### config.mk
export PLATFORM = ihp-sg13g2
export DESIGN_NAME = prbs_led_status
export DESIGN_NICKNAME = d
export VERILOG_FILES = /design/src/rtl/prbs_led_status.sv
export SDC_FILE = /design/constraint.sdc
export NUM_CORES = 1
export LEC_CHECK = 0
export ABC_CLOCK_PERIOD_IN_PS = 2200
export BUFFER_PORTS_ARGS = -buffer_cell sg13g2_buf_2
export CAP_MARGIN = 10
export CORE_MARGIN = 18
export CORE_UTILIZATION = 60
export DETAILED_ROUTE_END_ITERATION = 10
export GPL_TIMING_DRIVEN = 1
export PLACE_DENSITY = 0.81
export SLEW_MARGIN = 20
export SYNTH_ARGS = -nofsm -noshare
export SYNTH_HDL_FRONTEND = slang
export SYNTH_HIERARCHICAL = 1
export SYNTH_SLANG_ARGS = --single-unit
### constraint.sdc
create_clock -name clk -period 2.2 [get_ports clk]
set_input_delay 0.33 -clock clk [delete_from_list [all_inputs] [get_ports clk]]
set_output_delay 0.33 -clock clk [all_outputs]
set_load 0.05 [all_outputs]
### src/rtl/prbs_led_status.sv
// Multi-lane PRBS error indicator: per-lane live/sticky/stretch LED FSMs sharing one
// blink generator, plus saturating per-lane error counters.
module prbs_led_lane #(
  parameter int STRETCH = 25_000_000,
  parameter int CNT_W   = 16
) (
  input  logic             clk,
  input  logic             reset,
  input  logic [1:0]       mode_i,
  input  logic             clear_i,
  input  logic             blink_i,
  input  logic             err_i,
  output logic             led_o,
  output logic [CNT_W-1:0] cnt_o,
  output logic             busy_o
);
  localparam int HW = (STRETCH > 1) ? $clog2(STRETCH) : 1;

  localparam logic [2:0] S_IDLE   = 3'd0;
  localparam logic [2:0] S_FIRST  = 3'd1;
  localparam logic [2:0] S_BURST  = 3'd2;
  localparam logic [2:0] S_HOLD   = 3'd3;
  localparam logic [2:0] S_STICKY = 3'd4;

  logic [2:0]       state_q, state_d, exit_st;
  logic [HW-1:0]    hold_q, hold_d;
  logic [CNT_W-1:0] cnt_q, cnt_d;
  logic             led_q, led_d;

  // Where FIRST/BURST go once the error strobe drops; mode 3 behaves as live.
  always_comb begin
    case (mode_i)
      2'd1:    exit_st = S_STICKY;
      2'd2:    exit_st = S_HOLD;
      default: exit_st = S_IDLE;
    endcase
  end

  always_comb begin
    state_d = state_q;
    hold_d  = hold_q;
    case (state_q)
      S_IDLE:  if (err_i) state_d = S_FIRST;
      S_FIRST, S_BURST: begin
        if (err_i) state_d = S_BURST;
        else begin
          state_d = exit_st;
          if (exit_st == S_HOLD) hold_d = HW'(STRETCH - 1);
        end
      end
      S_HOLD: begin
        if (err_i)                state_d = S_FIRST;
        else if (mode_i != 2'd2)  state_d = S_IDLE;
        else if (hold_q == '0)    state_d = S_IDLE;
        else                      hold_d  = hold_q - HW'(1);
      end
      S_STICKY: begin
        if (err_i)                state_d = S_BURST;
        else if (mode_i != 2'd1)  state_d = S_IDLE;
      end
      default: state_d = S_IDLE;
    endcase
  end

  assign led_d = (state_d == S_BURST) ? blink_i : (state_d != S_IDLE);
  assign cnt_d = (err_i && (cnt_q != '1)) ? cnt_q + CNT_W'(1) : cnt_q;

  always_ff @(posedge clk or negedge reset) begin
    if (!reset) begin
      state_q <= S_IDLE;
      hold_q  <= '0;
      cnt_q   <= '0;
      led_q   <= 1'b0;
    end else if (clear_i) begin
      state_q <= S_IDLE;
      hold_q  <= '0;
      cnt_q   <= '0;
      led_q   <= 1'b0;
    end else begin
      state_q <= state_d;
      hold_q  <= hold_d;
      cnt_q   <= cnt_d;
      led_q   <= led_d;
    end
  end

  assign led_o  = led_q;
  assign cnt_o  = cnt_q;
  assign busy_o = (state_q != S_IDLE);
endmodule

module prbs_led_status #(
  parameter int CHANNELS   = 4,
  parameter int BLINK_HALF = 12_500_000,
  parameter int STRETCH    = 25_000_000,
  parameter int CNT_W      = 16
) (
  input  logic                      clk,
  input  logic                      reset,
  input  logic [1:0]                mode,
  input  logic                      clear,
  input  logic [CHANNELS-1:0]       PRBS_error,
  output logic [CHANNELS-1:0]       led,
  output logic [CHANNELS*CNT_W-1:0] err_count,
  output logic                      any_error
);
  localparam int BW = $clog2(BLINK_HALF);

  logic [BW-1:0]       bcnt_q;
  logic                blink_q;
  logic                any_q;
  logic [CHANNELS-1:0] busy;

  // Shared blink generator; deliberately ignores clear so lanes stay in phase.
  always_ff @(posedge clk or negedge reset) begin
    if (!reset) begin
      bcnt_q  <= '0;
      blink_q <= 1'b0;
    end else if (bcnt_q == BW'(BLINK_HALF - 1)) begin
      bcnt_q  <= '0;
      blink_q <= ~blink_q;
    end else begin
      bcnt_q  <= bcnt_q + BW'(1);
    end
  end

  for (genvar i = 0; i < CHANNELS; i++) begin : g_lane
    prbs_led_lane #(.STRETCH(STRETCH), .CNT_W(CNT_W)) u_lane (
      .clk     (clk),
      .reset   (reset),
      .mode_i  (mode),
      .clear_i (clear),
      .blink_i (blink_q),
      .err_i   (PRBS_error[i]),
      .led_o   (led[i]),
      .cnt_o   (err_count[i*CNT_W +: CNT_W]),
      .busy_o  (busy[i])
    );
  end

  always_ff @(posedge clk or negedge reset) begin
    if (!reset) any_q <= 1'b0;
    else        any_q <= |busy;
  end

  assign any_error = any_q;
endmodule

### Word level (Yosys, flattened, before mapping)

Index checks and enable logic that the tools add are counted.
Widths: inputs -> output; s select.

* word-level logic and storage cells: 195
* register bits: 206
* output and inout bits: 69

* reductions and logical operators: 37
* bitwise gates (word level): 1
* $add $sub $neg: 9
* equality and inequality tests: 50
* mux-type cells: 79

Operators with widths (number)
* $mux 25: 21
* $pmux 25 s2: 4
* $mux 16: 8
* $logic_not 25->1: 4
* $sub 25x1->25 const B: 4
* $mux 3: 32
* $add 16x1->16 const B: 4
* $ne 16x16->1 const B: 4
* $ne 3x3->1 const B: 19
* $pmux 3 s4: 4
* $eq 3x2->1 const B: 13
* $reduce_bool 3->1: 12
* $add 24x1->24 const B: 1
* $eq 24x24->1 const B: 1
* $mux 24: 1
* $reduce_and 6->1: 4
* $eq 3x1->1 const B: 4
* $eq 3x3->1 const B: 4
* $logic_not 3->1: 4
* $mux 1: 8
* $reduce_bool 2->1: 4
* $reduce_or 2->1: 4
* $pmux 3 s2: 1
* $logic_and 1x1->1: 4
* other kinds (7): 7

### Depth between registers and ports, before layout

Gate-level depths: netlist of run 1.

* depth in word-level cells: 8
* gate-level depth with buffers: 7

### Hierarchy

The synthesis of run 1 kept the hierarchy.

By module, submodules not included
* prbs_led_lane: area each 4849.8 µm², times used 4, seq. area each 2204.5 µm², cells an instance 316
* prbs_led_status: area each 2393.2 µm², times used 1, seq. area each 1273.7 µm², cells an instance 125

### Worst setup path after synthesis of run 1

Ideal clock, no wire load.

* path type: flip-flop to flip-flop
* from: register g_lane[0].u_lane.hold_q[9]
* to: register g_lane[0].u_lane.hold_q[21]
* setup slack: 869 ps
* stages on the path, launching flop included: 6
* arrival: 1193 ps
* buffers on the path: 0
* period minus slack after synthesis: 1331 ps
* data required time: 2062 ps
* cells stage by stage: dfrbpq_1 -> nor4_2 -> nand4_1 -> or4_1 -> a21o_1 -> a221oi_1

* cells in the longest elaborated chain, start to end: 6
* elaborated cells between the ends (all ways): 9

RTL lines
* start: declaration: line 26 `logic [HW-1:0] hold_q, hold_d;`
* start signal: assignment: line 81 `hold_q <= hold_d;`
* $sub 25x1->25: line 55 `else hold_d = hold_q - HW'(1);`
* $mux 25: line 54 `else if (hold_q == '0) state_d = S_IDLE;`
* $mux 25: line 53 `else if (mode_i != 2'd2) state_d = S_IDLE;`
* $mux 25: line 52 `if (err_i) state_d = S_FIRST;`
* $pmux 25 s2: line 42 `case (state_q)`
* $mux 25: line 74 `end else if (clear_i) begin`

Several ways; a longest one is shown, not always the timed one. The select of a mux whose other input is x is not followed.
A chain may end at the register's enable or synchronous reset.

### Final worst setup path of run 1

* from: register g_lane[2].u_lane.hold_q[0]
* to: register g_lane[2].u_lane.hold_q[12]

* cells in the longest elaborated chain, start to end: 6
* elaborated cells between the ends (all ways): 9

RTL lines (line)
* start: declaration: 26
* start signal: assignment: 81
* $sub 25x1->25: 55
* $mux 25: 54
* $mux 25: 53
* $mux 25: 52
* $pmux 25 s2: 42
* $mux 25: 74

Several ways; a longest one is shown, not always the timed one. The select of a mux whose other input is x is not followed.

==> run summary, run 1 <==
Synth cell types: 34
Synth cell count leaders: dfrbpq_1, nor2_1, nor3_1
Worst Hold Class: in -> async
Vias: 10960
Register Area: 10090 um2
Simple-Gate Fraction of Synth Area: 32.20%
Crit path from: g_lane[2].u_lane/hold_q[0]$_DFFE_PN0P_
Sinks on Clock Net: 206
Post-route cell area: 24240 um2
Largest net degree at the start of global routing: 9
Final Total Pwr: 8.984 mW
Setup WS pre-CTS: 453.9 ps
Final-report max-slew violation count: 0
Maxcap violations: 0
Post-layout util: 67.47%
Synthesized area: 21790 um2
Crit start category: register
Routed WL per cell: 26.11 um
Worst EP required: 2360 ps
CP endpoint: g_lane[2].u_lane/hold_q[12]$_DFFE_PN0P_
Final ANT Viol Nets: 0
Clk_skew: 10.36 ps
Ranking of synthesized cells by area: dfrbpq_1, nor3_1, nor2_1, a21oi_1, xnor2_1
Area occupied by multi-input gates: 10750 um2
CTS tree: done
Antenna cells: 0
Part of the cycle the worst path needs: 73.77%
Synthesized area per cell: 15.69 um2
Top FF cell, synth: dfrbpq_1
Seq cells post-synth: 206
Hold Fails Final Rpt: 0
Antenna violations before repair: 0
Slowest stage cell, crit path: nor4_2
Post-synthesis mux area share: 0.6661%
GP Congestion: 0.4935
Clock Pin Slew Worst Setup and Hold Paths: 30 ps
CP max stage delay: 310 ps
Compound-cell area share of the yosys netlist: 11.33%
Status: finished clean
Share of cells above drive strength 1: 9.533%
Sequential-to-total area share from yosys stat: 46.31%
CP Cell Sequence: nor4_2, and4_1, a21oi_2, buf_2, buf_1, and4_1, nor4_1
Synth warn: 7
Clock Path Buffers: 3
CP Capture Type: register
CP max FO: 8
Cell count of the worst reg-to-reg path: 7
H-tree depth: 2
CTS root buffer: buf_8
Die extent in x: 226.6 um
WS Path Type: reg -> reg
Die height: 226.6 um
Core area: 35930 um2
Die area: 51340 um2
Vias in the first global route: 10580
Placed inst area: 22840 um2
1st-iter DRT viols: 726
P&R area growth vs syn: 11.22%
N_taps: 0
Grt ovf: 0
Share of the synthesized area in the top cell type: 46.31%
# port buffers: 77
Worst-margin pin slew: 439.6 ps
Initial Util: 60.66%
Most used cell, CP: and4_1
Final net count: 1571
Detailed Place HPWL: 30.70 mm
Pleak: 863.8 nW
Post-CTS Resized: 0
DR vias/cell: 7.013
Max-fanout violation count: 0
F_max: 0.6161 GHz
Min Tclk post-route: 1623 ps
Tot GR Track Use: 10.33%
Count leader, synth: dfrbpq_1
Hold Buf Count CTS: 0
Fillers: 1732
Worst reg-to-reg setup slack: 580 ps
RSZ-0062 raised after global routing: false
Leading area contributor after synthesis: dfrbpq_1
Post-CTS Setup Inserts: 0
Setup-failing EPs final: 0
Relative slew slack: 82.47%
1st-pass router iterations: 5
Worst vdd ir: 6.638 mV
Total CTS buffers: 31
Arrival time at the worst endpoint: 1780 ps
Post-Synthesis Cells: 1389
Setup TNS Final: 0 ps
Clock latency on the worst-skew pair: 300 ps
Launching point of the worst reg2reg path: g_lane[2].u_lane/hold_q[0]$_DFFE_PN0P_
Drt drc: 0
PwrDens: 370.7 nW/um2
Xor-xnor portion of the synthesized cell area: 5.129%
Largest family of logic cells by synthesized area: simple AND/OR/NAND/NOR gates
Row count: 50
I/O Pins: 78
Setup ws final: 577.0 ps
Reg2reg end: g_lane[2].u_lane/hold_q[12]$_DFFE_PN0P_
Final WL: 40.81 mm
Post-synth net total: 1398
Global-route wire length before repair: 66.51 mm
-- layout make-up --
cell class / count / area share (%)
Multi-Input combinational cell: 1051 / 44.35
Sequential cell: 206 / 41.63
Timing Repair Buffer: 203 / 6.707
Clock buffer: 33 / 5.726
Inverter: 69 / 1.550
Clock inverter: 1 / 0.02994
-- logic make-up after synthesis --
logic type,count (synthesis)
flops,206
simple gates,720
compound gates,246
buf+inv,132
xor+xnor,77
mux,8
-- worst min path at each step --
stage / slack (ps) / start / endpoint
global route: 210 / reset / g_lane[1].u_lane/hold_q[24]$_DFFE_PN0P_
CTS: 220 / reset / g_lane[1].u_lane/hold_q[24]$_DFFE_PN0P_
floorplan: 270 / bcnt_q[3]$_DFF_PN0_ / bcnt_q[3]$_DFF_PN0_
finish: 240 / reset / g_lane[1].u_lane/hold_q[24]$_DFFE_PN0P_
detailed placement: 290 / bcnt_q[3]$_DFF_PN0_ / bcnt_q[3]$_DFF_PN0_
global placement: 280 / bcnt_q[3]$_DFF_PN0_ / bcnt_q[3]$_DFF_PN0_
-- flip-flops by register name, summed over array words and instances, names as in the netlist --
signal                 count
g_lane.u_lane/hold_q     100
g_lane.u_lane/cnt_o       64
bcnt_q                    24
g_lane.u_lane/state_q     12
g_lane.u_lane/led_o        4
any_error                  1
blink_q                    1
-- metal layers --
| layer | share of wire (%) | routed length, um | GRT usage [%] | vias up |
|---|---|---|---|---|
| Metal5 | 0 | 0 | 0 | - |
| Metal4 | 4.7 | 1931 | 0.1882 | 0 |
| Metal1 | - | - | - | 5526 |
| Metal2 | 53 | 21690 | 26.96 | 5070 |
| Metal3 | 42 | 17190 | 15.48 | 365 |
-- where the power goes --
group | internal [mW] | total [mW] | switching, mW
sequential | 5.16 | 5.22 | 0.0569
clock | 2.01 | 3.08 | 1.07
combinational | 0.241 | 0.687 | 0.445
total | 7.41 | 8.98 | 1.57
-- metrics by stage --
stage,cells,hold slack (ps)
finish,1563,237.7
global route,1563,209.6
global placement,1529,278.6
CTS,1563,222.9
detailed placement,1529,285.1
floorplan,1389,269.1
-- cell usage in the layout, fill, tap and decap left out, types with 57 or more instances in the layout --
cell type / instances
dfrbpq_1: 206
nand3_1: 57
nand2_1: 73
a21oi_1: 106
nor3_1: 141
o21ai_1: 83
nor2_1: 163
inv_1: 69
buf_2: 84
buf_1: 119
xnor2_1: 60
-- worst max-delay path: cells and delay by family (launching register included) --
family,cells,cell delay (ps)
simple gates,4,810
buf+inv,2,300
flops,1,240
compound gates,1,130
No activity file was read; power rests on OpenSTA's default activity.
==> inputs of run 2 (changes only) <==
--- a/config.mk
+++ b/config.mk
@@ -5,7 +5,8 @@
 export SDC_FILE = /design/constraint.sdc
 export NUM_CORES = 1
 export LEC_CHECK = 0
-export ABC_CLOCK_PERIOD_IN_PS = 2200
+export ABC_AREA = 1
+export ABC_CLOCK_PERIOD_IN_PS = 1500
 export BUFFER_PORTS_ARGS = -buffer_cell sg13g2_buf_2
 export CAP_MARGIN = 10
 export CORE_MARGIN = 18
==> constraint.sdc (replaced) <==
create_clock -name clk -period 1.5 [get_ports clk]
set_input_delay 0.225 -clock clk [delete_from_list [all_inputs] [get_ports clk]]
set_output_delay 0.225 -clock clk [all_outputs]
set_load 0.05 [all_outputs]
==> run summary, run 2 <==
I/O Pins: 78
Part of the cycle the worst path needs: 136.4%
Total CTS buffers: 31
Top FF cell, synth: dfrbpq_1
H-tree depth: 2
Global-route wire length before repair: 86.57 mm
Antenna violations before repair: 0
Worst EP required: 1670 ps
Share of cells above drive strength 1: 24.28%
Vias: 15250
Share of the synthesized area in the top cell type: 46.83%
Pleak: 661.7 nW
Setup ws final: -546.7 ps
Routed WL per cell: 33.11 um
N_taps: 0
Ranking of synthesized cells by area: dfrbpq_1, nand2_1, nor2_1, o21ai_1, a21oi_1
RSZ-0062 raised after global routing: true
DR vias/cell: 7.163
Clock latency on the worst-skew pair: 310 ps
CP Capture Type: register
Post-Synthesis Cells: 1532
Worst-margin pin slew: 279.9 ps
WS Path Type: reg -> reg
Drt drc: 0
# port buffers: 77
Maxcap violations: 0
Max-fanout violation count: 0
CTS root buffer: buf_8
Metal3 wire len: 24.55 mm
Reg power frac: 55.7%
Vias in the first global route: 12680
Sw power: 2.840 mW
Leading area contributor after synthesis: dfrbpq_1
Synth warn: 7
Critical path's top delay family: simple AND/OR/NAND/NOR gates
Setup-failing EPs final: 185
Relative slew slack: 88.84%
Count leader, synth: nand2_1
Min Tclk post-route: 2047 ps
Crit start category: register
Final WL: 70.50 mm
Detailed Place HPWL: 31.62 mm
Arrival time at the worst endpoint: 2210 ps
Sinks on Clock Net: 206
F_max: 0.4886 GHz
Most used cell, CP: nand3_1
Row count: 49
Grt ovf: 0
Hold Fails Final Rpt: 0
Largest net degree at the start of global routing: 9
Commonest non-fill, non-tap cell in the layout: buf_1
CP Cell Sequence: nor2_1, nand3_1, nor3_2, nand4_1, nor3_2, nand3_1, buf_2, nand3_1, nand2_2, buf_8, buf_16, o21ai_1
PwrDens: 478.9 nW/um2
Clk_skew: 10.27 ps
Hold Buf Count CTS: 0
Tot GR Track Use: 14.11%
Failing checks: negative setup slack
Synthesized area: 21550 um2
Seq cells post-synth: 206
Number of flip-flops in the largest register: 100
Initial Util: 61.52%
Metal4 WL: 14.70 mm
Die area: 50860 um2
Sequential-to-total area share from yosys stat: 46.83%
Die height: 225.5 um
Slowest stage cell, crit path: nand4_1
Final Total Pwr: 14.14 mW
Synth cell count leaders: nand2_1, dfrbpq_1, nor2_1
Wl on Metal2: 31.03 mm
Final net count: 2137
Internal Power: 11.29 mW
Synthesized area per cell: 14.07 um2
Logic pwr share: 11.1%
Clock Path Buffers: 3
Fillers: 963
P&R area growth vs syn: 36.97%
WP buf/inv: 3
Top reg by flops: g_lane.u_lane/hold_q
CTS tree: done
Final ANT Viol Nets: 0
Synth cell types: 27
1st-iter DRT viols: 1634
Die extent in x: 225.5 um
Sw Share: 20.09%
Most frequent cells in the layout: buf_1, nand2_1, dfrbpq_1, inv_1, nor2_1
Clock Pin Slew Worst Setup and Hold Paths: 30 ps
Clock power share: 33.2%
1st-pass router iterations: 5
Antenna cells: 0
Status: finished with violations
CP max stage delay: 230 ps
Core area: 35030 um2
GP Congestion: 0.4793
Worst Hold Class: in -> reg
Worst vdd ir: 14.32 mV
Post-synth net total: 1541
Post-layout util: 84.27%
CP max FO: 6
Final-report max-slew violation count: 0
run 2: cell count changes after synthesis, sizes merged, moves of 38 or more:
| cell | delta |
|---|---|
| inv | +99 |
| nor2b | +48 |
| nand2 | +225 |
| nor4 | -53 |
| and3 | -38 |
| nand3 | +38 |
| nor3 | -93 |
run 2: cells by family (layout without fill, tap and decap cells):
group | count (synthesis) | count (layout) | synth area share (%)
AO/OA/AOI/OAI | 272 | 272 | 12.66
AND/OR/NAND/NOR | 792 | 792 | 30.88
XOR/XNOR | 37 | 37 | 2.492
buffers and inverters | 225 | 822 | 7.139
flip-flops | 206 | 206 | 46.83
run 2: layout make-up:
class                           instances  area [um2]  area share (%)
Multi-Input combinational cell       1101       10550           35.72
Sequential cell                       206       10140           34.34
Timing Repair Buffer                  620        6510           22.05
Clock buffer                           33        1388           4.702
Inverter                              168       930.8           3.153
Clock inverter                          1       7.258         0.02459
run 2: routing by layer:
layer / share of wire [%] / up-vias / track usage, %
Metal3: 35 / 1784 / 17.36
Metal4: 21 / 45 / 2.195
Metal2: 44 / 7035 / 39.71
Metal1: - / 6386 / -
Metal5: 0.31 / - / 0
run 2: metrics by stage:
stage | hold WS, ps | instances | worst slack, ps | TNS, ps | cell area (um2)
5_1_grt | 160.0 | 2129 | -613.2 | -75050 | 29520
6_report | 185.8 | 2129 | -546.7 | -58530 | 29520
3_5_place_dp | 252.5 | 1850 | -99.82 | -3603 | 24340
4_1_cts | 137.7 | 2092 | -103.6 | -8569 | 28240
3_3_place_gp | 250.1 | 1850 | -47.34 | -318.1 | 24340
2_1_floorplan | 244.5 | 1532 | -252.0 | -23610 | 21800
run 2: what timing repair did:
action / CTS / global route
gates resized for setup: 148 / 157
pin swaps: 46 / 75
setup buffers: 211 / 70
endpoints found under the setup margin: 144 / 188
run 2: final timing paths:
check	slack [ps]	from	end	cells past startpoint
max reg2reg	-550	g_lane[0].u_lane/hold_q[8]$_DFFE_PN0P_	g_lane[0].u_lane/hold_q[19]$_DFFE_PN0P_	12
max in group asynchronous	730	reset	g_lane[0].u_lane/hold_q[20]$_DFFE_PN0P_	4
min	190	PRBS_error[3]	g_lane[3].u_lane/cnt_o[3]$_DFFE_PN0P_	3
max	-550	g_lane[0].u_lane/hold_q[8]$_DFFE_PN0P_	g_lane[0].u_lane/hold_q[19]$_DFFE_PN0P_	12
min in group asynchronous	380	reset	g_lane[1].u_lane/cnt_o[1]$_DFFE_PN0P_	2
min reg2reg	280	bcnt_q[7]$_DFF_PN0_	bcnt_q[7]$_DFF_PN0_	1
run 2: power groups by stage:
stage               combinational (mW)  sequential, mW  clock (mW)
CTS                               1.25            7.84        4.56
global placement                  1.02            7.88           0
detailed placement                1.06            7.89           0
floorplan                        0.596            7.93           0
finish                            1.56            7.87        4.70
global route                      1.64            7.88        4.84
run 2: tightest hold or removal path: cells and delay by family:
family | cells | cell delay [ps]
buffers and inverters | 1 | 110
AND/OR/NAND/NOR | 2 | 120
==> inputs of run 3 (changes only) <==
--- a/config.mk
+++ b/config.mk
@@ -9,11 +9,13 @@
 export ABC_CLOCK_PERIOD_IN_PS = 1500
 export BUFFER_PORTS_ARGS = -buffer_cell sg13g2_buf_2
 export CAP_MARGIN = 10
+export CELL_PAD_IN_SITES_DETAIL_PLACEMENT = 1
+export CELL_PAD_IN_SITES_GLOBAL_PLACEMENT = 1
 export CORE_MARGIN = 18
-export CORE_UTILIZATION = 60
+export CORE_UTILIZATION = 48
 export DETAILED_ROUTE_END_ITERATION = 10
 export GPL_TIMING_DRIVEN = 1
-export PLACE_DENSITY = 0.81
+export PLACE_DENSITY_LB_ADDON = 0.1
 export SLEW_MARGIN = 20
 export SYNTH_ARGS = -nofsm -noshare
 export SYNTH_HDL_FRONTEND = slang
==> run summary, run 3 (synthesis results as in run 2) <==
Vias in the first global route: 13240
N_taps: 0
Row count: 55
Initial Util: 49.08%
Relative slew slack: 86.77%
Vias: 14170
Antenna violations before repair: 0
Most frequent cells in the layout: buf_1, nand2_1, dfrbpq_1, inv_1, nor2_1
Status: finished with violations
Routed WL per cell: 32.63 um
Largest net degree at the start of global routing: 9
CP Cell Sequence: nand2_2, nor2b_2, nand2_2, nor2b_2, nand3_1, nor2b_2, nand2_2, nor2b_2, nand3_1, nor2b_2, nand3b_1, nand2_2, nand2_2, buf_2, nand2_2, nand2_2
Die height: 247.9 um
CP Capture Type: register
Clk_skew: 13.12 ps
Worst EP required: 1700 ps
Total CTS buffers: 31
Wl on Metal2: 39.49 mm
Max-fanout violation count: 0
Slowest stage cell, crit path: nand3b_1
Reg power frac: 55.7%
Final ANT Viol Nets: 0
Hold Fails Final Rpt: 0
H-tree depth: 2
Metal4 WL: 6.125 mm
Top reg by flops: g_lane.u_lane/hold_q
Tot GR Track Use: 12.86%
Worst Hold Class: in -> reg
1st-iter DRT viols: 1195
WP buf/inv: 1
Arrival time at the worst endpoint: 2150 ps
Commonest non-fill, non-tap cell in the layout: buf_1
GP Congestion: 0.4609
Crit start category: register
Failing checks: negative setup slack
I/O Pins: 78
Pleak: 830.0 nW
Sw power: 2.830 mW
Drt drc: 0
Logic pwr share: 10.9%
Die area: 61450 um2
Die extent in x: 247.9 um
PwrDens: 474.7 nW/um2
F_max: 0.5115 GHz
Final WL: 70.61 mm
P&R area growth vs syn: 38.03%
Clock power share: 33.4%
Worst-margin pin slew: 331.7 ps
# port buffers: 77
Critical path's top delay family: simple AND/OR/NAND/NOR gates
CP max stage delay: 210 ps
Detailed Place HPWL: 36.64 mm
Maxcap violations: 0
Metal3 wire len: 24.96 mm
Sw Share: 20.04%
Min Tclk post-route: 1955 ps
Most used cell, CP: nand2_2
DR vias/cell: 6.549
Worst vdd ir: 9.730 mV
# placed instances: 1869
Core area: 43910 um2
Global-route wire length before repair: 94.05 mm
1st-pass router iterations: 8
Part of the cycle the worst path needs: 130.3%
Final net count: 2172
Setup WS pre-CTS: -158.2 ps
Hold Buf Count CTS: 0
Antenna cells: 0
CTS tree: done
WS Path Type: reg -> reg
Setup-failing EPs final: 178
Number of flip-flops in the largest register: 100
Internal Power: 11.29 mW
Non-Filler Instances: 2164
Clock latency on the worst-skew pair: 310 ps
Share of cells above drive strength 1: 24.77%
Clock Path Buffers: 3
Sinks on Clock Net: 206
Clock Pin Slew Worst Setup and Hold Paths: 30 ps
Final-report max-slew violation count: 0
Setup ws final: -455.2 ps
CP max FO: 5
RSZ-0062 raised after global routing: true
CTS root buffer: buf_8
Grt ovf: 0
run 3: area by class of cell:
cell class | instances | area, um2
Clock buffer | 33 | 1388
Clock inverter | 1 | 7.258
Fill cell | 2999 | 14160
Inverter | 168 | 932.6
Multi-Input combinational cell | 1101 | 10600
Sequential cell | 206 | 10140
Timing Repair Buffer | 655 | 6686
run 3: power by group through the flow:
stage	Combinational [mW]	Clock, mW	Sequential [mW]
2_1_floorplan	0.596	0	7.93
3_3_place_gp	1.06	0	7.87
3_5_place_dp	1.10	0	7.89
4_1_cts	1.32	4.61	7.83
5_1_grt	1.65	4.90	7.88
6_report	1.54	4.71	7.86
run 3: worst paths after layout:
check                                                            from                                    end  slack [ps]  depth (start not counted)
worst max-delay path            g_lane[1].u_lane/cnt_o[1]$_DFFE_PN0P_  g_lane[1].u_lane/cnt_o[8]$_DFFE_PN0P_        -460                         16
worst min-delay path                                            clear  g_lane[2].u_lane/state_q[1]$_DFF_PN0_         140                          2
worst max register to register  g_lane[1].u_lane/cnt_o[1]$_DFFE_PN0P_  g_lane[1].u_lane/cnt_o[8]$_DFFE_PN0P_        -460                         16
worst min register to register                    bcnt_q[2]$_DFF_PN0_                    bcnt_q[2]$_DFF_PN0_         280                          1
max in group asynchronous                                       reset  g_lane[1].u_lane/cnt_o[7]$_DFFE_PN0P_         770                          3
min in group asynchronous                                       reset  g_lane[1].u_lane/cnt_o[5]$_DFFE_PN0P_         290                          2
run 3: metal layers:
layer	vias to the layer above	part of all wire [%]	global-route usage (%)
Metal1	6455	-	-
Metal2	6876	56	36.67
Metal3	826	35	16.59
Metal4	14	8.7	0.4748
Metal5	-	0.054	0
run 3: metrics by stage:
step	total power, mW	area, um2	utilization (%)	setup TNS, ps	hold slack [ps]
global route	14.43	29750	67.75	-61740	123.9
finish	14.12	29750	67.75	-40100	138.1
floorplan	8.528	21800	-	-23610	244.5
detailed placement	8.988	24510	55.82	-10700	252.9
CTS	13.76	28670	65.31	-11830	119.3
global placement	8.931	24510	55.82	-2380	249.6
run 3: what timing repair did:
item / CTS / global route
setup buffers: 261 / 69
pin swaps: 54 / 68
endpoints found under the setup margin: 158 / 187
endpoints found under the hold margin: 0 / 0
resized for setup: 147 / 163
